This design was run with modified .lib files in place of the original ASAP7 PDK's. Gate delays, capacitances and power were changed (see the excerpt below), so these are not the results of the original ASAP7. The PDK's .lef, .gds and wire RC files are unchanged.

**config.mk**
```make
export PLATFORM = asap7
export DESIGN_NAME = lcd_panel_sequencer
export DESIGN_NICKNAME = d
export VERILOG_FILES = /design/src/rtl/lcd_panel_sequencer.sv
export SDC_FILE = /design/constraint.sdc
export NUM_CORES = 1
export LEC_CHECK = 0
export BC_NLDM_LIB_FILES = /design/modified/asap7sc7p5t_AO_RVT_FF_nldm_211120.lib /design/modified/asap7sc7p5t_INVBUF_RVT_FF_nldm_220122.lib /design/modified/asap7sc7p5t_OA_RVT_FF_nldm_211120.lib /design/modified/asap7sc7p5t_SIMPLE_RVT_FF_nldm_211120.lib /design/modified/asap7sc7p5t_SEQ_RVT_FF_nldm_220123.lib
export BUFFER_PORTS_ARGS = -buffer_cell BUFx2_ASAP7_75t_R
export CAP_MARGIN = 20
export CELL_PAD_IN_SITES_DETAIL_PLACEMENT = 0
export CELL_PAD_IN_SITES_GLOBAL_PLACEMENT = 2
export CORE_MARGIN = 2
export CORE_UTILIZATION = 29
export CORNER = BC
export CTS_CLUSTER_SIZE = 16
export DETAILED_ROUTE_END_ITERATION = 7
export PLACE_DENSITY_LB_ADDON = 0.1
export SETUP_SLACK_MARGIN = 10.0
export SLEW_MARGIN = 25
export SYNTH_ARGS = -nofsm -noshare
export SYNTH_HDL_FRONTEND = slang
export SYNTH_SLANG_ARGS = --single-unit
```
**constraint.sdc**
```tcl
# times in ps, capacitances in fF
create_clock -name PixelClk -period 240 [get_ports PixelClk]
set_input_delay 36 -clock PixelClk [delete_from_list [all_inputs] [get_ports PixelClk]]
set_output_delay 36 -clock PixelClk [all_outputs]
set_load 0.5 [all_outputs]
```
**src/rtl/lcd_panel_sequencer.sv**
```systemverilog
// rtl/lcd_panel_sequencer.sv - RGB LCD power-up/power-down sequencer with frame-aligned video gating and VSYNC watchdog
module lcd_panel_sequencer #(
  parameter int PWR_CYCLES    = 90000,
  parameter int BLANK_FRAMES  = 2,
  parameter int OFF_FRAMES    = 2,
  parameter int FRAME_TIMEOUT = 400000,
  parameter int CNT_W         = 20
) (
  input  logic       PixelClk,
  input  logic       nRST,
  input  logic       Enable_Req,
  input  logic       LCD_VSYNC_In,
  output logic       Timing_En,
  output logic       LCD_DISP,
  output logic       Video_Mute,
  output logic       Seq_Busy,
  output logic [2:0] Seq_State,
  output logic       Fault
);

  typedef enum logic [2:0] {
    S_OFF       = 3'd0,
    S_PWR_WAIT  = 3'd1,
    S_SYNC_WAIT = 3'd2,
    S_BLANK     = 3'd3,
    S_ON        = 3'd4,
    S_DRAIN     = 3'd5,
    S_PWR_DOWN  = 3'd6
  } state_t;

  localparam logic [CNT_W-1:0] PWR_LAST   = CNT_W'(PWR_CYCLES - 1);
  localparam logic [CNT_W-1:0] WD_LAST    = CNT_W'(FRAME_TIMEOUT - 1);
  localparam logic [CNT_W-1:0] BLANK_LAST = CNT_W'(BLANK_FRAMES - 1);
  localparam logic [CNT_W-1:0] OFF_LAST   = CNT_W'(OFF_FRAMES - 1);

  state_t           state_q, state_d;
  logic [CNT_W-1:0] cnt_q, cnt_d;
  logic [CNT_W-1:0] frame_cnt_q, frame_cnt_d;
  logic [CNT_W-1:0] wd_cnt_q, wd_cnt_d;
  logic             fault_q, fault_d;
  logic             prev_vs_q, prev_vs_d;
  logic             fe_q, fe_d;
  logic             te_q, te_d, disp_q, disp_d, mute_q, mute_d, busy_q, busy_d;
  logic [2:0]       state_out_q, state_out_d;
  logic             fault_out_q, fault_out_d;
  logic             watched, wd_expired, pending_off;

  function automatic logic [CNT_W-1:0] sat_inc(input logic [CNT_W-1:0] v);
    return (&v) ? v : v + CNT_W'(1);
  endfunction

  assign watched     = (state_q == S_SYNC_WAIT) || (state_q == S_BLANK) ||
                       (state_q == S_ON) || (state_q == S_DRAIN);
  assign wd_expired  = watched && (wd_cnt_q == WD_LAST);
  // Off request in ON is only acted on at a frame edge; a request that goes away first is forgotten
  assign pending_off = ~Enable_Req;

  // Frame edge detect: VSYNC 1->0, registered so fe lags the input fall by one cycle
  always_comb begin
    prev_vs_d = LCD_VSYNC_In;
    fe_d      = prev_vs_q & ~LCD_VSYNC_In;
  end

  // Next-state, counters and fault; watchdog beats abort, abort beats frame advance
  always_comb begin
    state_d     = state_q;
    cnt_d       = cnt_q;
    frame_cnt_d = frame_cnt_q;
    fault_d     = fault_q;
    wd_cnt_d    = (!watched || fe_q) ? '0 : sat_inc(wd_cnt_q);
    if (wd_expired) begin
      fault_d  = 1'b1;
      wd_cnt_d = '0;
      cnt_d    = '0;
      if (state_q == S_SYNC_WAIT) state_d = S_OFF;
      else                        state_d = S_PWR_DOWN;
    end else begin
      case (state_q)
        S_OFF: begin
          if (!Enable_Req) fault_d = 1'b0;
          if (Enable_Req && !fault_q) begin
            state_d = S_PWR_WAIT;
            cnt_d   = '0;
          end
        end
        S_PWR_WAIT: begin
          if (!Enable_Req)            state_d = S_OFF;
          else if (cnt_q == PWR_LAST) state_d = S_SYNC_WAIT;
          else                        cnt_d   = sat_inc(cnt_q);
        end
        S_SYNC_WAIT: begin
          if (!Enable_Req) begin
            state_d = S_OFF;
          end else if (fe_q) begin
            state_d     = S_BLANK;
            frame_cnt_d = '0;
          end
        end
        S_BLANK: begin
          if (!Enable_Req) begin
            state_d     = S_DRAIN;
            frame_cnt_d = '0;
          end else if (fe_q) begin
            if (frame_cnt_q == BLANK_LAST) state_d     = S_ON;
            else                           frame_cnt_d = sat_inc(frame_cnt_q);
          end
        end
        S_ON: begin
          if (fe_q && pending_off) begin
            state_d     = S_DRAIN;
            frame_cnt_d = '0;
          end
        end
        S_DRAIN: begin
          if (fe_q) begin
            if (frame_cnt_q == OFF_LAST) begin
              state_d = S_PWR_DOWN;
              cnt_d   = '0;
            end else begin
              frame_cnt_d = sat_inc(frame_cnt_q);
            end
          end
        end
        S_PWR_DOWN: begin
          if (cnt_q == PWR_LAST) state_d = S_OFF;
          else                   cnt_d   = sat_inc(cnt_q);
        end
        default: state_d = S_OFF;
      endcase
    end
  end

  // Moore output decode; the unused code 7 looks like OFF
  always_comb begin
    te_d        = 1'b0;
    disp_d      = 1'b0;
    mute_d      = 1'b1;
    busy_d      = 1'b0;
    state_out_d = state_q;
    fault_out_d = fault_q;
    case (state_q)
      S_PWR_WAIT, S_SYNC_WAIT, S_PWR_DOWN: begin
        te_d   = 1'b1;
        busy_d = 1'b1;
      end
      S_BLANK, S_DRAIN: begin
        te_d   = 1'b1;
        disp_d = 1'b1;
        busy_d = 1'b1;
      end
      S_ON: begin
        te_d   = 1'b1;
        disp_d = 1'b1;
        mute_d = 1'b0;
      end
      default: ;
    endcase
  end

  // All state and output registers; reset drops the panel pins immediately
  always_ff @(posedge PixelClk or negedge nRST) begin
    if (!nRST) begin
      state_q     <= S_OFF;
      cnt_q       <= '0;
      frame_cnt_q <= '0;
      wd_cnt_q    <= '0;
      fault_q     <= 1'b0;
      prev_vs_q   <= 1'b1;
      fe_q        <= 1'b0;
      te_q        <= 1'b0;
      disp_q      <= 1'b0;
      mute_q      <= 1'b1;
      busy_q      <= 1'b0;
      state_out_q <= 3'd0;
      fault_out_q <= 1'b0;
    end else begin
      state_q     <= state_d;
      cnt_q       <= cnt_d;
      frame_cnt_q <= frame_cnt_d;
      wd_cnt_q    <= wd_cnt_d;
      fault_q     <= fault_d;
      prev_vs_q   <= prev_vs_d;
      fe_q        <= fe_d;
      te_q        <= te_d;
      disp_q      <= disp_d;
      mute_q      <= mute_d;
      busy_q      <= busy_d;
      state_out_q <= state_out_d;
      fault_out_q <= fault_out_d;
    end
  end

  assign Timing_En  = te_q;
  assign LCD_DISP   = disp_q;
  assign Video_Mute = mute_q;
  assign Seq_Busy   = busy_q;
  assign Seq_State  = state_out_q;
  assign Fault      = fault_out_q;

endmodule
```
**asap7_excerpts/config.mk**
```make
# Excerpt of asap7/config.mk
# A value set with ?= is a default, which the design's own settings replace.
export DONT_USE_CELLS          = *x1p*_ASAP7* *xp*_ASAP7*
export DONT_USE_CELLS          += SDF* ICG*
export IO_PLACER_H             ?= M4
export IO_PLACER_V             ?= M5
export MIN_ROUTING_LAYER       ?= M2
export MIN_CLK_ROUTING_LAYER   ?= M4
export MAX_ROUTING_LAYER       ?= M7
```
**asap7_excerpts/tech.lef**
```lef
# Excerpt of asap7/lef/asap7_tech_1x_201209.lef
LAYER M1
  TYPE ROUTING ;
  DIRECTION VERTICAL ;
  PITCH 0.036 ;
  WIDTH 0.018 ;
END M1
LAYER M2
  TYPE ROUTING ;
  DIRECTION HORIZONTAL ;
  WIDTH 0.018 ;
  PITCH 0.045 0.036 ;
END M2
LAYER M3
  TYPE ROUTING ;
  DIRECTION VERTICAL ;
  PITCH 0.036 ;
  WIDTH 0.018 ;
END M3
LAYER M4
  TYPE ROUTING ;
  DIRECTION HORIZONTAL ;
  PITCH 0.048 ;
  WIDTH 0.024 ;
END M4
LAYER M5
  TYPE ROUTING ;
  DIRECTION VERTICAL ;
  PITCH 0.048 ;
  WIDTH 0.024 ;
END M5
LAYER M6
  TYPE ROUTING ;
  DIRECTION HORIZONTAL ;
  PITCH 0.064 ;
  WIDTH 0.032 ;
END M6
LAYER M7
  TYPE ROUTING ;
  DIRECTION VERTICAL ;
  PITCH 0.064 ;
  WIDTH 0.032 ;
  TYPE ROUTING ;
  DIRECTION VERTICAL ;
END M7
# Excerpt of asap7/lef/asap7sc7p5t_28_R_1x_220121a.lef
SITE asap7sc7p5t
  CLASS CORE ;
  SIZE 0.054 BY 0.270 ;
END asap7sc7p5t
```
**asap7_excerpts/setRC.tcl**
```tcl
# Excerpt of asap7/setRC.tcl
# kohm/um and fF/um, for estimates until the routed wires are extracted.
set_layer_rc -layer M2 -resistance 4.62311E-02 -capacitance 1.84542E-01
set_layer_rc -layer M3 -resistance 3.63251E-02 -capacitance 1.53955E-01
set_layer_rc -layer M4 -resistance 2.03083E-02 -capacitance 1.89434E-01
set_layer_rc -layer M5 -resistance 1.93005E-02 -capacitance 1.71593E-01
set_layer_rc -layer M6 -resistance 1.18619E-02 -capacitance 1.76146E-01
set_layer_rc -layer M7 -resistance 1.25311E-02 -capacitance 1.47030E-01
set_wire_rc -signal -resistance 3.23151E-02 -capacitance 1.73323E-01
set_wire_rc -clock -resistance 5.13971E-02 -capacitance 1.44549E-01
```
**asap7_excerpts/modified/cells.lib**
```liberty
/* Modified .lib (not the original ASAP7 values) */
/* An excerpt, not the whole library; the values are the modified ones that the flow read. Cells:
   for some kinds of gate, the type with the most total area after synthesis of run 1. Some cells of
   the worst setup path after layout of run 1 are included. Some of that path's arcs have their
   delay table, with only the index points near the path's slews and loads. Where several tables fit
   an arc's edges, the slowest sets its delay; tables that set no delay on this path are left out.
   Further tables are examples, with their first few index points only. Units and nominal
   conditions, the same in each file, are given once. Everything else is left out. */
/* /design/modified/asap7sc7p5t_AO_RVT_FF_nldm_211120.lib (modified) */
library (asap7sc7p5t_AO_RVT_FF_nldm_211120) {
  delay_model : table_lookup;
  capacitive_load_unit (1,ff);
  leakage_power_unit : "1pW";
  time_unit : "1ps";
  voltage_unit : "1V";
  input_threshold_pct_fall : 50;
  input_threshold_pct_rise : 50;
  nom_voltage : 0.77;
  output_threshold_pct_fall : 50;
  output_threshold_pct_rise : 50;
  slew_lower_threshold_pct_fall : 10;
  slew_lower_threshold_pct_rise : 10;
  slew_upper_threshold_pct_fall : 90;
  slew_upper_threshold_pct_rise : 90;
  lu_table_template (delay_template_7x7_x1) {
    variable_1 : input_net_transition;
    variable_2 : total_output_net_capacitance;
  }
  cell (AO21x1_ASAP7_75t_R) {
    area : 0.08748;
    leakage_power () {
      value : 141.066;
    }
    pin (Y) {
      direction : output;
      function : "(A1 * A2) + (B)";
    }
    pin (A1) {
      direction : input;
      capacitance : 0.601408;
    }
    pin (A2) {
      direction : input;
      capacitance : 0.615148;
    }
    pin (B) {
      direction : input;
      capacitance : 0.615429;
    }
  }
  cell (AOI211x1_ASAP7_75t_R) {
    area : 0.17496;
    pin (Y) {
      direction : output;
      function : "(!A1 * !B * !C) + (!A2 * !B * !C)";
      timing () {
        related_pin : "C";
        timing_sense : negative_unate;
        timing_type : combinational;
        when : "(!A1 * A2 * !B)";
        cell_rise (delay_template_7x7_x1) {
          index_1 ("10, 20, 40");
          index_2 ("1.44, 2.88");
          values ( \
            "8.57211, 12.3011", \
            "10.5071, 14.2307", \
            "13.2521, 17.9194" \
          );
        }
      }
    }
    pin (A1) {
      direction : input;
      capacitance : 0.888297;
    }
    pin (A2) {
      direction : input;
      capacitance : 0.96709;
    }
    pin (B) {
      direction : input;
      capacitance : 0.945821;
    }
    pin (C) {
      direction : input;
      capacitance : 1.02789;
    }
  }
}
/* /design/modified/asap7sc7p5t_INVBUF_RVT_FF_nldm_220122.lib (modified) */
library (asap7sc7p5t_INVBUF_RVT_FF_nldm_211120) {
  lu_table_template (delay_template_7x7_x1) {
    variable_1 : input_net_transition;
    variable_2 : total_output_net_capacitance;
  }
  cell (BUFx2_ASAP7_75t_R) {
    area : 0.0729;
    leakage_power () {
      value : 141.775;
    }
    pin (Y) {
      direction : output;
      function : "A";
    }
    pin (A) {
      direction : input;
      capacitance : 0.796318;
    }
  }
  cell (BUFx6f_ASAP7_75t_R) {
    area : 0.1458;
    pin (Y) {
      direction : output;
      function : "A";
      timing () {
        related_pin : "A";
        timing_sense : positive_unate;
        timing_type : combinational;
        cell_rise (delay_template_7x7_x1) {
          index_1 ("10, 20");
          index_2 ("11.52, 23.04, 46.08");
          values ( \
            "11.9765, 15.6977, 22.891", \
            "13.748, 17.4918, 24.6998" \
          );
        }
      }
    }
    pin (A) {
      direction : input;
      capacitance : 1.83976;
    }
  }
  cell (INVx1_ASAP7_75t_R) {
    area : 0.04374;
    leakage_power () {
      value : 61.3185;
    }
    pin (Y) {
      direction : output;
      function : "!A";
      timing () {
        related_pin : "A";
        timing_sense : negative_unate;
        timing_type : combinational;
        cell_rise (delay_template_7x7_x1) {
          index_1 ("5, 10, 20");
          index_2 ("0.72, 1.44, 2.88");
          values ( \
            "3.80956, 5.2581, 8.09456", \
            "4.89367, 6.49158, 9.31527", \
            "6.42789, 8.5504, 11.895" \
          );
        }
      }
    }
    pin (A) {
      direction : input;
      capacitance : 0.738413;
    }
  }
}
/* /design/modified/asap7sc7p5t_OA_RVT_FF_nldm_211120.lib (modified) */
library (asap7sc7p5t_OA_RVT_FF_nldm_211120) {
  lu_table_template (delay_template_7x7_x1) {
    variable_1 : input_net_transition;
    variable_2 : total_output_net_capacitance;
  }
  power_lut_template (power_template_7x7_x1) {
    variable_1 : input_transition_time;
    variable_2 : total_output_net_capacitance;
  }
  cell (OA211x2_ASAP7_75t_R) {
    area : 0.11664;
    pin (Y) {
      direction : output;
      function : "(A1 * B * C) + (A2 * B * C)";
      timing () {
        related_pin : "A2";
        timing_sense : positive_unate;
        timing_type : combinational;
        cell_fall (delay_template_7x7_x1) {
          index_1 ("10, 20");
          index_2 ("1.44, 2.88");
          values ( \
            "23.0863, 25.8167", \
            "26.0844, 28.815" \
          );
        }
      }
    }
    pin (A1) {
      direction : input;
      capacitance : 0.703516;
    }
    pin (A2) {
      direction : input;
      capacitance : 0.741545;
    }
    pin (B) {
      direction : input;
      capacitance : 0.568122;
    }
    pin (C) {
      direction : input;
      capacitance : 0.581439;
    }
  }
  cell (OAI21x1_ASAP7_75t_R) {
    area : 0.11664;
    leakage_power () {
      value : 116.3;
    }
    pin (Y) {
      direction : output;
      function : "(!A1 * !A2) + (!B)";
      internal_power () {
        related_pin : "B";
        when : "(!A1 * A2)";
        rise_power (power_template_7x7_x1) {
          index_1 ("5, 10");
          index_2 ("0.72, 1.44, 2.88");
          values ( \
            "0.502131, 0.51184, 0.525344", \
            "0.490498, 0.496357, 0.508736" \
          );
        }
      }
    }
    pin (A1) {
      direction : input;
      capacitance : 1.61097;
    }
    pin (A2) {
      direction : input;
      capacitance : 1.4026;
    }
    pin (B) {
      direction : input;
      capacitance : 1.79256;
    }
  }
}
/* /design/modified/asap7sc7p5t_SIMPLE_RVT_FF_nldm_211120.lib (modified) */
library (asap7sc7p5t_SIMPLE_RVT_FF_nldm_250407) {
  lu_table_template (delay_template_7x7) {
    variable_1 : input_net_transition;
    variable_2 : total_output_net_capacitance;
  }
  power_lut_template (power_template_7x7) {
    variable_1 : input_transition_time;
    variable_2 : total_output_net_capacitance;
  }
  cell (AND3x1_ASAP7_75t_R) {
    area : 0.08748;
    cell_leakage_power : 133.478;
    leakage_power () {
      value : 133.478;
    }
    pin (Y) {
      direction : output;
      function : "(A * B * C)";
      timing () {
        related_pin : "A";
        timing_sense : positive_unate;
        timing_type : combinational;
        cell_rise (delay_template_7x7) {
          index_1 ("5, 10, 20");
          index_2 ("0.72, 1.44, 2.88");
          values ( \
            "8.49823, 9.87941, 12.2379", \
            "9.17573, 10.5492, 12.904", \
            "10.5187, 11.8994, 14.2616" \
          );
        }
      }
    }
    pin (A) {
      direction : input;
      capacitance : 0.849319;
    }
    pin (B) {
      direction : input;
      capacitance : 0.796181;
    }
    pin (C) {
      direction : input;
      capacitance : 0.839042;
    }
  }
  cell (NAND2x1_ASAP7_75t_R) {
    area : 0.08748;
    cell_leakage_power : 154.808;
    leakage_power () {
      value : 154.808;
    }
    pin (Y) {
      direction : output;
      function : "(!A) + (!B)";
      timing () {
        related_pin : "A";
        timing_sense : negative_unate;
        timing_type : combinational;
        cell_rise (delay_template_7x7) {
          index_1 ("5, 10, 20");
          index_2 ("0.72, 1.44, 2.88");
          values ( \
            "5.58356, 7.02518, 9.8275", \
            "6.76367, 8.2139, 11.0353", \
            "8.8519, 10.5774, 13.5101" \
          );
        }
      }
    }
    pin (A) {
      direction : input;
      capacitance : 1.04661;
    }
    pin (B) {
      direction : input;
      capacitance : 1.04813;
    }
  }
  cell (NOR2x1_ASAP7_75t_R) {
    area : 0.08748;
    cell_leakage_power : 125.233;
    leakage_power () {
      value : 125.233;
    }
    pin (Y) {
      direction : output;
      function : "(!A * !B)";
      timing () {
        related_pin : "A";
        timing_sense : negative_unate;
        timing_type : combinational;
        cell_rise (delay_template_7x7) {
          index_1 ("5, 10");
          index_2 ("0.72, 1.44");
          values ( \
            "3.98137, 5.08985", \
            "4.69651, 5.84037" \
          );
        }
      }
    }
    pin (A) {
      direction : input;
      capacitance : 1.48164;
    }
    pin (B) {
      direction : input;
      capacitance : 1.5017;
    }
  }
  cell (OR3x1_ASAP7_75t_R) {
    area : 0.08748;
    cell_leakage_power : 101.929;
    leakage_power () {
      value : 101.929;
    }
    pin (Y) {
      direction : output;
      function : "(A) + (B) + (C)";
      internal_power () {
        related_pin : "C";
        rise_power (power_template_7x7) {
          index_1 ("5, 10");
          index_2 ("0.72, 1.44");
          values ( \
            "0.353524, 0.365093", \
            "0.344723, 0.353922" \
          );
        }
      }
    }
    pin (A) {
      direction : input;
      capacitance : 0.810582;
    }
    pin (B) {
      direction : input;
      capacitance : 0.760352;
    }
    pin (C) {
      direction : input;
      capacitance : 0.801372;
    }
  }
  cell (OR3x4_ASAP7_75t_R) {
    area : 0.13122;
    pin (Y) {
      direction : output;
      function : "(A) + (B) + (C)";
      timing () {
        related_pin : "A";
        timing_sense : positive_unate;
        timing_type : combinational;
        cell_fall (delay_template_7x7) {
          index_1 ("10, 20, 40");
          index_2 ("2.88, 5.76");
          values ( \
            "32.1012, 35.3171", \
            "34.7517, 37.9616", \
            "40.4555, 43.6512" \
          );
        }
      }
    }
    pin (A) {
      direction : input;
      capacitance : 0.811514;
    }
    pin (B) {
      direction : input;
      capacitance : 0.760504;
    }
    pin (C) {
      direction : input;
      capacitance : 0.79642;
    }
  }
  cell (TIEHIx1_ASAP7_75t_R) {
    area : 0.04374;
    cell_leakage_power : 2.31779;
    leakage_power () {
      value : 2.31779;
    }
    pin (H) {
      direction : output;
      function : "1";
    }
  }
  cell (XOR2x2_ASAP7_75t_R) {
    area : 0.16038;
    cell_leakage_power : 266.547;
    leakage_power () {
      value : 266.547;
    }
    pin (Y) {
      direction : output;
      function : "(A * !B) + (!A * B)";
      timing () {
        related_pin : "A";
        timing_sense : non_unate;
        timing_type : combinational;
        cell_rise (delay_template_7x7) {
          index_1 ("5, 10");
          index_2 ("1.44, 2.88, 5.76");
          values ( \
            "15.7255, 17.4855, 20.4814", \
            "16.7244, 18.4872, 21.4825" \
          );
        }
      }
    }
    pin (A) {
      direction : input;
      capacitance : 1.03566;
    }
    pin (B) {
      direction : input;
      capacitance : 1.12501;
    }
  }
}
/* /design/modified/asap7sc7p5t_SEQ_RVT_FF_nldm_220123.lib (modified) */
library (asap7sc7p5t_SEQ_RVT_FF_nldm_220123) {
  lu_table_template (delay_template_7x7) {
    variable_1 : input_net_transition;
    variable_2 : total_output_net_capacitance;
  }
  power_lut_template (passive_power_template_7x1) {
    variable_1 : input_transition_time;
  }
  cell (DFFASRHQNx1_ASAP7_75t_R) {
    area : 0.37908;
    leakage_power () {
      value : 438.543;
    }
    pin (QN) {
      direction : output;
      function : "IQN";
      timing () {
        related_pin : "CLK";
        timing_sense : non_unate;
        timing_type : rising_edge;
        cell_fall (delay_template_7x7) {
          index_1 ("10, 20, 40");
          index_2 ("2.88, 5.76");
          values ( \
            "29.9426, 35.9134", \
            "31.6814, 37.6526", \
            "34.2468, 40.2227" \
          );
        }
      }
    }
    pin (CLK) {
      direction : input;
      capacitance : 0.508184;
      internal_power () {
        when : "(!D * !RESETN * !SETN * !QN)";
        rise_power (passive_power_template_7x1) {
          index_1 ("5, 10, 20");
          values ( \
            "0.244185, 0.240652, 0.23723" \
          );
        }
      }
    }
    pin (D) {
      direction : input;
      capacitance : 0.629663;
    }
    pin (RESETN) {
      direction : input;
      capacitance : 0.810938;
    }
    pin (SETN) {
      direction : input;
      capacitance : 1.1761;
    }
    ff (IQN,IQNN) {
      clear : "!SETN";
      clocked_on : "CLK";
      next_state : "!D";
      preset : "!RESETN";
    }
  }
}
```
The following results are with the modified .lib, not the original.
# Word level (Yosys, flattened, before mapping)
# Index checks and enable logic that the tools add are counted.
dict set report op_classes {
  n_reduce_logical 23
  bitwise_logic 4
  n_mux 41
  addsub 3
  n_eq_ne 24
}
# op n
set ops {}
lappend ops {{two-way mux 20 bit} 17}
lappend ops {{case mux 20 bit (4 select lines)} 2}
lappend ops {{adder 20 x 1 -> 20 bit, second input constant} 3}
lappend ops {{AND reduction 20 bit} 3}
lappend ops {{two-way mux 3 bit} 14}
lappend ops {{case mux 3 bit (7 select lines)} 1}
lappend ops {{== test 20 x 1 -> 1 bit, second input constant} 1}
lappend ops {{== test 20 x 17 -> 1 bit, second input constant} 1}
lappend ops {{== test 20 x 19 -> 1 bit, second input constant} 1}
lappend ops {{!= test 3 bit, second input constant} 5}
lappend ops {{!= test 4 bit, second input constant} 3}
lappend ops {{AND reduction 5 bit} 2}
lappend ops {{== test 3 bit, second input constant} 3}
lappend ops {{AND reduction 9 bit} 1}
lappend ops {{two-way mux 1 bit} 7}
lappend ops {{== test 3 x 2 -> 1 bit, second input constant} 2}
lappend ops {{!= test 3 x 2 -> 1 bit, second input constant} 2}
lappend ops {{OR reduction 6 bit} 1}
lappend ops {{nonzero test 5 bit} 1}
lappend ops {{OR reduction 5 bit} 1}
lappend ops {{logical OR 1 bit} 4}
lappend ops {{!= test 2 x 1 -> 1 bit, second input constant} 2}
lappend ops {{!= test 2 bit, second input constant} 2}
lappend ops {{!= test 4 x 3 -> 1 bit, second input constant} 1}
lappend ops {{other kinds (10)} 15}
dict set report word_totals {
  word_cells 108
  regBits 74
  out_inout_bits 8
  in_bits 4
}

# Logic depth before layout (Yosys ltp)
# Gate-level depths: netlist of run 1.
dict set report logic_depth {
  ltp_word 8
  mapped_depth 9
}

# Worst setup path before layout of run 1
# No wires, ideal clock.
dict set report synth_path {
  kind {register to register}
  startpoint {reg cnt_q[1]}
  endpoint {reg cnt_q[2]}
  stages_incl_launch_ff 10
  t_arrival_ps 231.8
  path_slack_ps -0.8
  cell_sequence {DFFASRHQNx1 OR4x2 OR5x1 BUFx3 OR3x2 OAI21x1 AOI211x1 BUFx4f OAI21x1 AO21x2}
}
dict set report synth_between {
  elab_chain_len 6
  elab_cells_between_ends 8
  classes_between {1 x add/sub; 1 x eq/ne; 5 x mux; 1 x reduce/logical}
}
# item line
set synth_lines {}
lappend synth_lines {{start, declared} 37} ;# logic [CNT_W-1:0] cnt_q, cnt_d;
lappend synth_lines {{start signal, assigned} 178} ;# cnt_q <= cnt_d;
lappend synth_lines {{adder 20 x 1 -> 20 bit / AND reduction 20 bit (equally long branches)} 49} ;# return (&v) ? v : v + CNT_W'(1);
lappend synth_lines {{two-way mux 20 bit} 49}
lappend synth_lines {{two-way mux 20 bit (*)} {88, 125}}
lappend synth_lines {{two-way mux 20 bit} 87} ;# if (!Enable_Req) state_d = S_OFF;
lappend synth_lines {{case mux 20 bit (4 select lines) (*)} 78} ;# case (state_q)
lappend synth_lines {{two-way mux 20 bit (*)} 71} ;# if (wd_expired) begin
# Every way passes the cells marked *; elsewhere a longest branch is shown, timed or not. The select of a mux whose other input is x is not followed.
# A chain may end at the register's enable or synchronous reset.

# Worst setup path after layout of run 1
dict set report layout_path {
  startpoint {reg wd_cnt_q[2]}
  endpoint {reg cnt_q[16]}
}
dict set report layout_between {
  elab_chain_len 4
  elab_cells_between_ends 9
  classes_between {5 x eq/ne; 1 x mux; 3 x reduce/logical}
}
# item line
set layout_lines {}
lappend layout_lines {{start, declared} 39} ;# logic [CNT_W-1:0] wd_cnt_q, wd_cnt_d;
lappend layout_lines {{start signal, assigned} 180} ;# wd_cnt_q <= wd_cnt_d;
lappend layout_lines {{== test 20 x 19 -> 1 bit (*)} 54} ;# assign wd_expired = watched && (wd_cnt_q == WD_LAST);
lappend layout_lines {{logical AND 1 bit (*)} 54}
lappend layout_lines {{!= test 3 bit (no line), or another cell as far along} --}
lappend layout_lines {{AND reduction 5 bit (no line)} --}
# Every way passes the cells marked *; elsewhere a longest branch is shown, timed or not.

# Cells and area after synthesis of run 1, for the excerpt's cell types
# lib_cell n area_um2
set synth_cell_usage {}
lappend synth_cell_usage {DFFASRHQNx1 74 28.052}
lappend synth_cell_usage {OAI21x1 25 2.916}
lappend synth_cell_usage {OR3x1 29 2.537}
lappend synth_cell_usage {AO21x1 28 2.449}
lappend synth_cell_usage {NAND2x1 28 2.449}
lappend synth_cell_usage {AND3x1 27 2.362}
lappend synth_cell_usage {INVx1 42 1.837}
lappend synth_cell_usage {NOR2x1 21 1.837}
lappend synth_cell_usage {XOR2x2 10 1.604}
lappend synth_cell_usage {OA211x2 13 1.516}
lappend synth_cell_usage {BUFx2 12 0.875}
lappend synth_cell_usage {AOI211x1 3 0.525}
lappend synth_cell_usage {BUFx6f 2 0.292}
lappend synth_cell_usage {OR3x4 2 0.262}
lappend synth_cell_usage {TIEHIx1 1 0.044}
lappend synth_cell_usage {{other types (22)} 132 14.259}
lappend synth_cell_usage {{all cells} 449 63.817}

# Worst setup path after layout of run 1, arc by arc
# Extracted parasitics: loads include the wires, and delays are computed at the effective capacitance, not at the whole load.
dict set report layout_path_start {
  kind {register to register}
  launch_clock_arrival_ps 33.6
}
# lib_cell arc edges input_wire_delay_ps in_slew_ps load_cap_fF arc_delay_ps t_out_ps
set layout_arcs {}
lappend layout_arcs {DFFASRHQNx1 CLK->QN rise->fall 0.0 12.6 3.54 31.6 65.2}
lappend layout_arcs {OR4x2 A->Y fall->fall 0.2 19.2 3.99 34.6 100.1}
lappend layout_arcs {OR5x1 A->Y fall->fall 0.5 18.7 1.95 31.3 131.9}
lappend layout_arcs {OR3x4 A->Y fall->fall 0.2 17.5 4.12 35.3 167.4}
lappend layout_arcs {OA211x2 A2->Y fall->fall 0.2 15.1 2.83 27.2 194.8}
lappend layout_arcs {AOI211x1 C->Y fall->rise 0.2 14.5 1.86 10.5 205.5}
lappend layout_arcs {BUFx6f A->Y rise->rise 0.1 15.9 21.27 13.1 218.7}
lappend layout_arcs {OA21x2 B->Y rise->rise 5.1 24.6 3.08 21.9 245.7}
lappend layout_arcs {OAI22x1 A1->Y rise->fall 0.2 14.2 0.88 9.9 255.8}
dict set report layout_capture {
  t_arrival_ps 255.9
  required_time_ps 270.0
  path_slack_ps 14.2
}

The following results are with the modified .lib, not the original.
==> impl_metrics.yaml, run 1 <==
drt:
  drt_first_iter_violations: 107
  wl_per_cell_microns: 1.96
  drt.antenna.violating_nets: 0
  drc: 0
  drt_pre_antenna_iters: 3
  routed_wl_microns: 1310
  vias_cell: 6.66
  vias: 4434
place:
  dpl_worst_slack_ps: 9.67
  io_buffer_count: 11
  gp_congestion: 0.521
  dp_hpwl_microns: 931
pwr:
  post-layout-total-power_uw: 1580
  vdd_drop_max_mv: 5.15
  power_leakage_uw: 0.0651
  power.density_cell_area_mw_per_mm2: 21500
global_route:
  first_global_vias: 4137
  overflow: 0
  grt_max_degree: 47
  grt_use_m2_pct: 10.9
  gr-usage-m3_pct: 8.73
  grt_pass1_wl_microns: 2110
  gr-usage-all-layers_pct: 4.49
  gr-usage-m4_pct: 0.983
  global_route.peak_usage_layer: "M2"
sta:
  final_critical_path_setup_slack_ps: 14.2
  fmax_mhz: 4430
  setup_tns_ps: 0
  final_max_slew_viol_count: 0
  rsz0062_at_grt: "no"
  worst_hold_slack_ps: 2.85
  timing.final.hold_violations: 0
  finalSetupViolCount: 0
  finalCritPeriodShare_pct: 94.1
  finalWorstPathRequiredPeriod_ps: 226
  final.setup_skew_ps: 2.84
  max_slew.worst_pin.slew_ps: 124
  relative_max_transition_margin_pct: 61.3
floorplan:
  die_w_microns: 18.8
  core_area_sq_um: 215
  row_count: 54
  area_of_the_die_sq_um: 355
  pin_count: 12
  die_height_microns: 18.8
  effective_utilization_at_floorplan_pct: 29.7
run:
  max-cap-violations: 0
clock_tree:
  clock_root_buffer: "BUFx4"
  clockBufferDepth: 2
  clkTransAtPathRegs_ps: 13
  worst_skew_pair.late_latency_ps: 35
  tritoncts_clock_tree: "built"
  cts_made_buffers: 9
  postcts_resize_cnt: 0
  clock_tree.htree_level_count: 3
  cts_hold_repair.buffers: 0
  cts.sink_count: 74
logic_synthesis:
  synth_cells: 449
  mappedNetlistArea_sq_um: 63.8
  seq_area_frac_synth_pct: 44.0
  netlist-cell-type-count: 37
  ys_seq_elements: 74
  postSynthAreaPerCell_sq_um: 0.142
  yosysWarningCount: 1
outcome:
  status: "finished, final reports clean"
worst_setup_path:
  worstSetupPathType: "flop to flop"
  cp_data_arrival_time_ps: 256
  reg2reg_setup_slack_ps: 14
  crit_fanout: 18
  r2r_cells: 8
  start_kind: "flop"
  setup.worst_path.end_class: "flop"
  crit_required_ps: 270
finish:
  n_antenna_cell: 0
  fraction_of_final_layout_cells_sized_beyond_drive_strength_1_pct: 26.7
  area_growth_pct: 14.9
  design.final.nets: 558
hold_path:
  hold_class: "primary input to flop"
  timing.hold.worst_path_depth: 1
==> worst paths after layout <==
kind | startpoint | to
min reg2reg | prev_vs_q | fe_q
max in group asynchronous | nRST | wd_cnt_q[8]
min in group asynchronous | nRST | Seq_State[1]
max reg2reg | wd_cnt_q[2] | cnt_q[16]
min | LCD_VSYNC_In | prev_vs_q
max | wd_cnt_q[2] | cnt_q[16]
==> kinds of logic after synthesis <==
| family | count (synthesis) | share of synthesized area (%) |
|---|---|---|
| simple gates | 194 | 29.0 |
| compound gates | 108 | 18.6 |
| flops | 74 | 44.0 |
| buf+inv | 59 | 5.12 |
| xor+xnor | 13 | 3.27 |
| other cells | 1 | 0.0685 |
==> synthesized netlist by cell type <==
| master | count | area share [%] |
|---|---|---|
| AND2x2 | 18 | 2.5 |
| AND3x1 | 27 | 3.7 |
| AND4x1 | 11 | 1.8 |
| AND4x2 | 2 | 0.37 |
| AND5x1 | 3 | 0.55 |
| AO21x1 | 28 | 3.8 |
| AO21x2 | 2 | 0.32 |
| AO31x2 | 1 | 0.37 |
| AO32x1 | 1 | 0.18 |
| AOI211x1 | 3 | 0.82 |
| AOI21x1 | 12 | 2.2 |
| BUFx2 | 12 | 1.4 |
| BUFx3 | 1 | 0.14 |
| BUFx4f | 1 | 0.18 |
| BUFx6f | 2 | 0.46 |
| DFFASRHQNx1 | 74 | 44 |
| INVx1 | 42 | 2.9 |
| INVx2 | 1 | 0.091 |
| NAND2x1 | 28 | 3.8 |
| NAND3x1 | 3 | 0.75 |
| NOR2x1 | 21 | 2.9 |
| NOR3x1 | 4 | 1.0 |
| OA211x2 | 13 | 2.4 |
| OA21x2 | 19 | 3.0 |
| OA22x2 | 2 | 0.46 |
| OAI21x1 | 25 | 4.6 |
| OAI22x1 | 2 | 0.46 |
| OR2x2 | 17 | 2.3 |
| OR3x1 | 29 | 4.0 |
| OR3x2 | 4 | 0.64 |
| OR3x4 | 2 | 0.41 |
| OR4x1 | 12 | 1.9 |
| OR4x2 | 4 | 0.73 |
| OR5x1 | 9 | 1.6 |
| TIEHIx1 | 1 | 0.069 |
| XNOR2x2 | 3 | 0.75 |
| XOR2x2 | 10 | 2.5 |
==> routing by layer <==
layer | share of wire, % | wire length, microns
M2 | 45 | 586
M3 | 49 | 645
M4 | 4.0 | 52
M5 | 1.7 | 22
M6 | 0 | 0
M7 | 0 | 0
==> critical path, stage by stage, from the launching register on <==
cell and delay [ps]:
DFFASRHQNx1 32, OR4x2 35, OR5x1 31, OR3x4 35, OA211x2 27, AOI211x1 11, BUFx6f 13, OA21x2 22
OAI22x1 10
==> final cells by class <==
class | instances | area (sq um)
multi-input combinational | 315 | 32.5
tap | 108 | 3.15
inverter | 43 | 1.90
clock buffer | 10 | 1.04
tie | 74 | 3.24
clock inverter | 5 | 0.365
sequential | 74 | 28.1
fill | 1070 | 142
timing repair buffer | 37 | 3.13
==> sequential cells by signal, summed over array words and instances (netlist names) <==
register and flops:
fe_q 1, Seq_State 3, wd_cnt_q 20, frame_cnt_q 20, Video_Mute 1, Fault 1, LCD_DISP 1, prev_vs_q 1
Seq_Busy 1, Timing_En 1, fault_out_d 1, cnt_q 20, state_out_d 3
==> per-stage QoR <==
stage,cells,instance area (sq um),util (%)
6_report,666,73.3,34.1
5_1_grt,666,73.3,34.1
4_1_cts,663,73.1,34.0
3_5_place_dp,646,71.5,33.3
3_3_place_gp,646,71.5,33.3
2_1_floorplan,522,67.0,-
==> report_power, final <==
| part | leakage, uW | total (uW) | switching, uW | internal (uW) |
|---|---|---|---|---|
| clock | 0.00174 | 329 | 181 | 148 |
| sequential | 0.0175 | 310 | 40.6 | 270 |
| combinational | 0.0459 | 940 | 542 | 397 |
==> timing repair <==
item                                   4_1_cts  5_1_grt
setup endpoints to repair                    1        4
setup buffers                                2        3
endpoints found under the hold margin        0        0
pin swaps                                    1        2
cloned                                       0        0
==> placed cells by master, fill, tap and decap left out, drive strengths merged, types with 12 or more instances in the layout <==
cell type,netlist,routed
AND2,18,18
AND3,27,27
AND4,13,13
AO21,30,30
AOI21,12,12
BUF,16,47
DFFASRHQN,74,74
INV,43,48
NAND2,28,28
NOR2,21,21
OA21,19,19
OA211,13,13
OAI21,25,25
OR2,17,17
OR3,35,35
OR4,16,16
TIEHI,1,74
No activity file was read; power rests on OpenSTA's default activity.
==> inputs of run 2 (changes only) <==
--- a/config.mk
+++ b/config.mk
@@ -5,6 +5,7 @@
 export SDC_FILE = /design/constraint.sdc
 export NUM_CORES = 1
 export LEC_CHECK = 0
+export ABC_AREA = 1
 export BC_NLDM_LIB_FILES = /design/modified/asap7sc7p5t_AO_RVT_FF_nldm_211120.lib /design/modified/asap7sc7p5t_INVBUF_RVT_FF_nldm_220122.lib /design/modified/asap7sc7p5t_OA_RVT_FF_nldm_211120.lib /design/modified/asap7sc7p5t_SIMPLE_RVT_FF_nldm_211120.lib /design/modified/asap7sc7p5t_SEQ_RVT_FF_nldm_220123.lib
 export BUFFER_PORTS_ARGS = -buffer_cell BUFx2_ASAP7_75t_R
 export CAP_MARGIN = 20
The following results are with the modified .lib, not the original.
==> run 2 against run 1 <==
Compared with the run above: global-route usage grew 0.27 points; clock skew is 0.33 ps higher; synthesized cell count grew 29%; non-clock buffer count fell by 23; combinational power is 64% higher; area after synthesis grew 16%; final cell count up 17%; sequential share of layout area decreased by 3.7 points.
==> impl_metrics.yaml, run 2 <==
logic_synthesis:
  ys_top_cells_by_area: "DFFASRHQNx1 (38%), NOR2x1 (10%), AOI21x1 (8.9%), AND3x1 (7.5%), INVx1 (5.0%)"
  synth-main-ff-cell: "DFFASRHQNx1"
  yosysWarningCount: 1
  netlist-cell-type-count: 30
  yosys.area.top_type_share_pct: 38.0
  synth_commonest_cells: "INVx1 (85), NOR2x1 (85), DFFASRHQNx1 (74)"
  ys_seq_elements: 74
  postSynthAreaPerCell_sq_um: 0.128
  synth_cells: 577
  mappedNetlistArea_sq_um: 73.7
  synth-async-reset-ratio_pct: 100
  seq_area_frac_synth_pct: 38.0
  synth_area_leader_cell: "DFFASRHQNx1"
hold_path:
  hold_class: "primary input to flop"
  hold_path_startpoint: "LCD_VSYNC_In"
  timing.hold.worst_path_depth: 1
  worst_hold_path.endpoint: "prev_vs_q"
drt:
  routed_wl_microns: 1510
  wl_per_cell_microns: 1.93
  drc: 0
  vias: 4988
  drt.antenna.violating_nets: 0
  drt_pre_antenna_iters: 3
  detail_route.wirelength.m2_microns: 676
  wl_m4_microns: 56
  wl_m3_microns: 749
  vias_cell: 6.39
  drt_first_iter_violations: 111
sta:
  max_slew.worst_pin.slew_ps: 75.8
  final_max_slew_viol_count: 0
  finalSetupViolCount: 0
  rsz0062_at_grt: "no"
  timing.final.hold_violations: 0
  relative_max_transition_margin_pct: 76.3
  finalCritPeriodShare_pct: 77.1
  worst_hold_slack_ps: 2.16
  fmax_mhz: 5410
  finalWorstPathRequiredPeriod_ps: 185
  final.setup_skew_ps: 3.18
  setup_tns_ps: 0
place:
  placed_cells: 765
  dp_hpwl_microns: 1110
  place_area_sq_um: 80.0
  gp_congestion: 0.548
  io_buffer_count: 11
outcome:
  status: "finished, final reports clean"
worst_setup_path:
  worst_r2r_endpoint: "cnt_q[13]"
  crit_required_ps: 265
  start_kind: "flop"
  setup.worst_path.end_class: "flop"
  worstSetupPathType: "flop to flop"
  crit_fanout: 36
  reg2reg_from: "cnt_q[1]"
  reg2reg_setup_slack_ps: 55
  cp_data_arrival_time_ps: 210
  r2r_cells: 8
clock_tree:
  clock_root_buffer: "BUFx4"
  postcts_resize_cnt: 0
  cts_hold_repair.buffers: 0
  clkTransAtPathRegs_ps: 15
  cts_setup_buffers: 0
  cts.sink_count: 74
  clockBufferDepth: 2
  worst_skew_pair.late_latency_ps: 35
  tritoncts_clock_tree: "built"
  clock_tree.htree_level_count: 3
  cts_made_buffers: 9
global_route:
  overflow: 0
  grt_max_degree: 37
  first_global_vias: 4762
  grt_pass1_wl_microns: 2430
  gr-usage-all-layers_pct: 4.77
finish:
  design.final.nets: 664
  layout.cells.most_common_list: "INVx1 (87), NOR2x1 (85), DFFASRHQNx1 (74), TIEHIx1 (74), AND3x1 (63)"
  largest_registers: "cnt_q: 20 flops, frame_cnt_q: 20 flops, wd_cnt_q: 20 flops"
  n_antenna_cell: 0
  post_layout_nonfiller_instances: 780
  area_growth_pct: 10.2
  fraction_of_final_layout_cells_sized_beyond_drive_strength_1_pct: 14.8
  layout_commonest_cell: "INVx1"
  fin_area_sq_um: 81.3
floorplan:
  die_height_microns: 19.9
  die_w_microns: 19.9
  area_of_the_die_sq_um: 398
  effective_utilization_at_floorplan_pct: 29.7
  pin_count: 12
  core_area_sq_um: 249
  row_count: 58
pwr:
  power_leakage_uw: 0.0815
  vdd_drop_max_mv: 11.5
  power.density_cell_area_mw_per_mm2: 29300
run:
  max-cap-violations: 0
-- run 2: cell count changes in the layout (fill, tap and decap cells not counted), sizes merged, moves of 20 or more --
| cell | before | now |
|---|---|---|
| NOR2 | 21 | 86 |
| INV | 48 | 96 |
| AOI21 | 12 | 56 |
| AND3 | 27 | 63 |
| OR3 | 35 | 2 |
| BUF | 47 | 23 |
| AND2 | 18 | 39 |
| OAI21 | 25 | 5 |
-- run 2: area by class of cell --
type / instances / area [sq um]
Fill cell: 1266 / 167
Clock inverter: 6 / 0.408
Sequential cell: 74 / 28.1
Multi-Input combinational cell: 397 / 40.1
Inverter: 90 / 4.07
Tie cell: 74 / 3.24
Tap cell: 116 / 3.38
Clock buffer: 9 / 0.919
Timing Repair Buffer: 14 / 1.12
-- run 2: cell families after synthesis --
group	share of synthesized area (%)
AND/OR/NAND/NOR	34.4
AO/OA/AOI/OAI	16.7
buffers and inverters	7.53
flip-flops	38.0
XOR/XNOR	3.26
other	0.0593
-- run 2: metal layers --
metal / GRT usage, % / vias to the layer above / part of all wire (%)
M7: 0 / - / 0
M6: 0 / 0 / 0
M5: 1.27 / 0 / 1.8
M4: 1.01 / 24 / 3.7
M3: 9.63 / 130 / 50
M2: 11.3 / 2868 / 45
M1: - / 1966 / -
-- run 2: worst max path at each step --
stage / from / endpoint / depth (start not counted)
5_1_grt: cnt_q[1] / cnt_q[13] / 8
2_1_floorplan: cnt_q[1] / cnt_q[7] / 10
3_5_place_dp: cnt_q[1] / cnt_q[0] / 8
4_1_cts: cnt_q[1] / cnt_q[7] / 8
6_report: cnt_q[1] / cnt_q[13] / 8
3_3_place_gp: state_out_d[1] / frame_cnt_q[1] / 9
-- run 2: through the flow --
stage                     setup WS, ps  util [%]  total power [uW]
after global routing              47.6      32.7              2510
after global placement            63.4      32.2              2090
final                             55.0      32.7              2380
after CTS                         58.2      32.7              2420
after detailed placement          61.7      32.2              2090
after floorplan                   85.9         -              1970
-- run 2: critical path, cell delays in order (launching register included) --
cell         delay [ps]
DFFASRHQNx1          35
NOR2x2               10
AND4x2               19
AND4x1               27
NAND2x2               6
AOI21x1              22
INVx4                25
AND3x1               13
NOR2x1                4
-- run 2: report_power, final --
group / leakage (uW) / switching [uW] / total, uW / internal [uW]
clock network: 0.00161 / 185 / 318 / 133
logic: 0.0616 / 976 / 1540 / 565
registers: 0.0183 / 134 / 525 / 391
total: 0.0815 / 1300 / 2380 / 1090
==> inputs of run 3 (changes only) <==
==> constraint.sdc (replaced) <==
# times in ps, capacitances in fF
create_clock -name PixelClk -period 160 [get_ports PixelClk]
set_input_delay 24 -clock PixelClk [delete_from_list [all_inputs] [get_ports PixelClk]]
set_output_delay 24 -clock PixelClk [all_outputs]
set_load 0.5 [all_outputs]
The following results are with the modified .lib, not the original.
==> run 3 against run 2 <==
Compared with the run above: fmax increased by 25%; cell area increased by 4.0%; largest cell class unchanged; critical endpoint is now frame_cnt_q[1]; sequential power increased by 46%; critical path depth increased by 3; critical path type unchanged; routed wire length increased by 3.9%; hold slack improved by 2.4 ps; clock skew decreased by 0.052 ps; setup slack got worse by 42 ps; final cell count increased by 3.8%.
==> impl_metrics.yaml, run 3 (synthesis gave the netlist of run 2 again) <==
hold_path:
  hold_path_startpoint: "LCD_VSYNC_In"
  hold_class: "primary input to flop"
  worst_hold_path.endpoint: "fe_q"
  timing.hold.worst_path_depth: 3
drt:
  drt_first_iter_violations: 106
  drc: 0
  routed_wl_microns: 1570
  detail_route.wirelength.m2_microns: 686
  wl_m4_microns: 62
  wl_per_cell_microns: 1.94
  wl_m3_microns: 798
  vias_cell: 6.35
  drt.antenna.violating_nets: 0
  drt_pre_antenna_iters: 4
  vias: 5144
worst_setup_path:
  slowest_delay_ps: 30
  reg2reg_from: "state_out_d[1]"
  reg2reg_setup_slack_ps: 13
  crit_chain: "BUFx3 > AND2x2 > NAND2x1 > NOR2x1 > NOR2x1 > NAND2x1 > NOR2x1 > BUFx6f > AND2x4 > AO21x1 > AND3x1"
  crit_required_ps: 185
  r2r_cells: 11
  start_kind: "flop"
  setup.worst_path.end_class: "flop"
  worstSetupPathType: "flop to flop"
  crit_fanout: 14
  critical_path.slowest_cell: "DFFASRHQNx1"
  worst_r2r_endpoint: "frame_cnt_q[1]"
  cp_data_arrival_time_ps: 172
  cpMostUsedCell: "NOR2x1"
  worst_path_dominant_cell_family: "simple AND/OR/NAND/NOR gates"
  path_buf_inv: 2
place:
  dpl_worst_slack_ps: 12.7
  gp_congestion: 0.537
  dp_hpwl_microns: 1140
  io_buffer_count: 11
global_route:
  grt_use_m2_pct: 11.3
  grt_max_degree: 37
  first_global_vias: 4795
  gr-usage-m3_pct: 10.0
  overflow: 0
  gr-usage-all-layers_pct: 4.86
  gr-usage-m4_pct: 1.28
  grt_pass1_wl_microns: 2480
  global_route.peak_usage_layer: "M2"
floorplan:
  effective_utilization_at_floorplan_pct: 29.7
  pin_count: 12
  area_of_the_die_sq_um: 398
  die_height_microns: 19.9
  row_count: 58
  die_w_microns: 19.9
  core_area_sq_um: 249
finish:
  area.sequential_sq_um: 28.1
  fraction_of_final_layout_cells_sized_beyond_drive_strength_1_pct: 19.6
  multi_input_comb_area_sq_um: 40.6
  layout.cells.most_common_list: "INVx1 (84), NOR2x1 (84), DFFASRHQNx1 (74), TIEHIx1 (74), AND3x1 (61)"
  fillcell_total: 1264
  design.final.nets: 693
  area_growth_pct: 14.6
  largest_registers: "cnt_q: 20 flops, frame_cnt_q: 20 flops, wd_cnt_q: 20 flops"
  n_antenna_cell: 0
sta:
  max_slew.worst_pin.slew_ps: 55.1
  fmax_mhz: 6780
  finalSetupViolCount: 0
  finalCritPeriodShare_pct: 92.1
  final.setup_skew_ps: 3.12
  timing.final.hold_violations: 0
  relative_max_transition_margin_pct: 82.8
  final_max_slew_viol_count: 0
  setup_tns_ps: 0
  finalWorstPathRequiredPeriod_ps: 147
  final_critical_path_setup_slack_ps: 12.6
  rsz0062_at_grt: "yes"
run:
  max-cap-violations: 0
clock_tree:
  clockBufferDepth: 2
  tritoncts_clock_tree: "built"
  clkTransAtPathRegs_ps: 15
  clock_tree.htree_level_count: 3
  worst_skew_pair.late_latency_ps: 35
  cts_made_buffers: 9
  clock_root_buffer: "BUFx4"
  cts.sink_count: 74
pwr:
  vdd_drop_max_mv: 12.9
  power.density_cell_area_mw_per_mm2: 46200
  power_leakage_uw: 0.0875
outcome:
  status: "finished, final reports clean"
run 3: worst max-delay path by stage:
stage	start	end	depth (start not counted)
2_1_floorplan	cnt_q[1]	cnt_q[7]	10
3_3_place_gp	state_out_d[0]	frame_cnt_q[4]	10
3_5_place_dp	wd_cnt_q[9]	cnt_q[3]	10
4_1_cts	state_out_d[1]	frame_cnt_q[1]	11
5_1_grt	state_out_d[1]	frame_cnt_q[12]	12
6_report	state_out_d[1]	frame_cnt_q[1]	11
run 3: power breakdown:
part | leakage (uW) | switching, uW | total [uW] | internal [uW]
Sequential | 0.0183 | 177 | 764 | 587
Clock | 0.00186 | 282 | 529 | 247
Combinational | 0.0673 | 1580 | 2610 | 1040
run 3: final cells by class:
| class | instances | share of cell area (%) |
|---|---|---|
| Inverter | 90 | 4.86 |
| Clock buffer | 11 | 1.36 |
| Tap cell | 116 | 4.00 |
| Multi-Input combinational cell | 398 | 48.1 |
| Sequential cell | 74 | 33.2 |
| Timing Repair inverter | 1 | 0.0862 |
| Tie cell | 74 | 3.83 |
| Timing Repair Buffer | 41 | 4.21 |
| Clock inverter | 5 | 0.414 |
run 3: routing by layer:
layer	share of wire, %	up-vias
M1	-	2026
M2	44	2975
M3	51	125
M4	4.0	18
M5	1.3	0
M6	0	0
M7	0	-
run 3: timing repair:
action                                 CTS  global route
setup buffers                            0             6
hold buffers                             3             0
gates resized for setup                  1            10
endpoints found under the hold margin   14             0
cloned                                   0             2
setup endpoints to repair                1            29
pin swaps                                0             3
run 3: through the flow:
| step | power [uW] | std cells | hold WS [ps] | cell area [sq um] | utilization (%) |
|---|---|---|---|---|---|
| floorplan | 2960 | 650 | 8.01 | 77.0 | - |
| global placement | 3310 | 783 | 20.3 | 81.7 | 32.8 |
| detailed placement | 3320 | 783 | 20.4 | 81.7 | 32.8 |
| CTS | 3870 | 802 | 2.82 | 83.4 | 33.5 |
| global route | 4090 | 810 | 3.22 | 84.5 | 34.0 |
| finish | 3900 | 810 | 4.51 | 84.5 | 34.0 |
run 3: worst min-delay path, cell delays in order:
cell    delay (ps)
BUFx2            7
BUFx2           10
NOR2x1           5
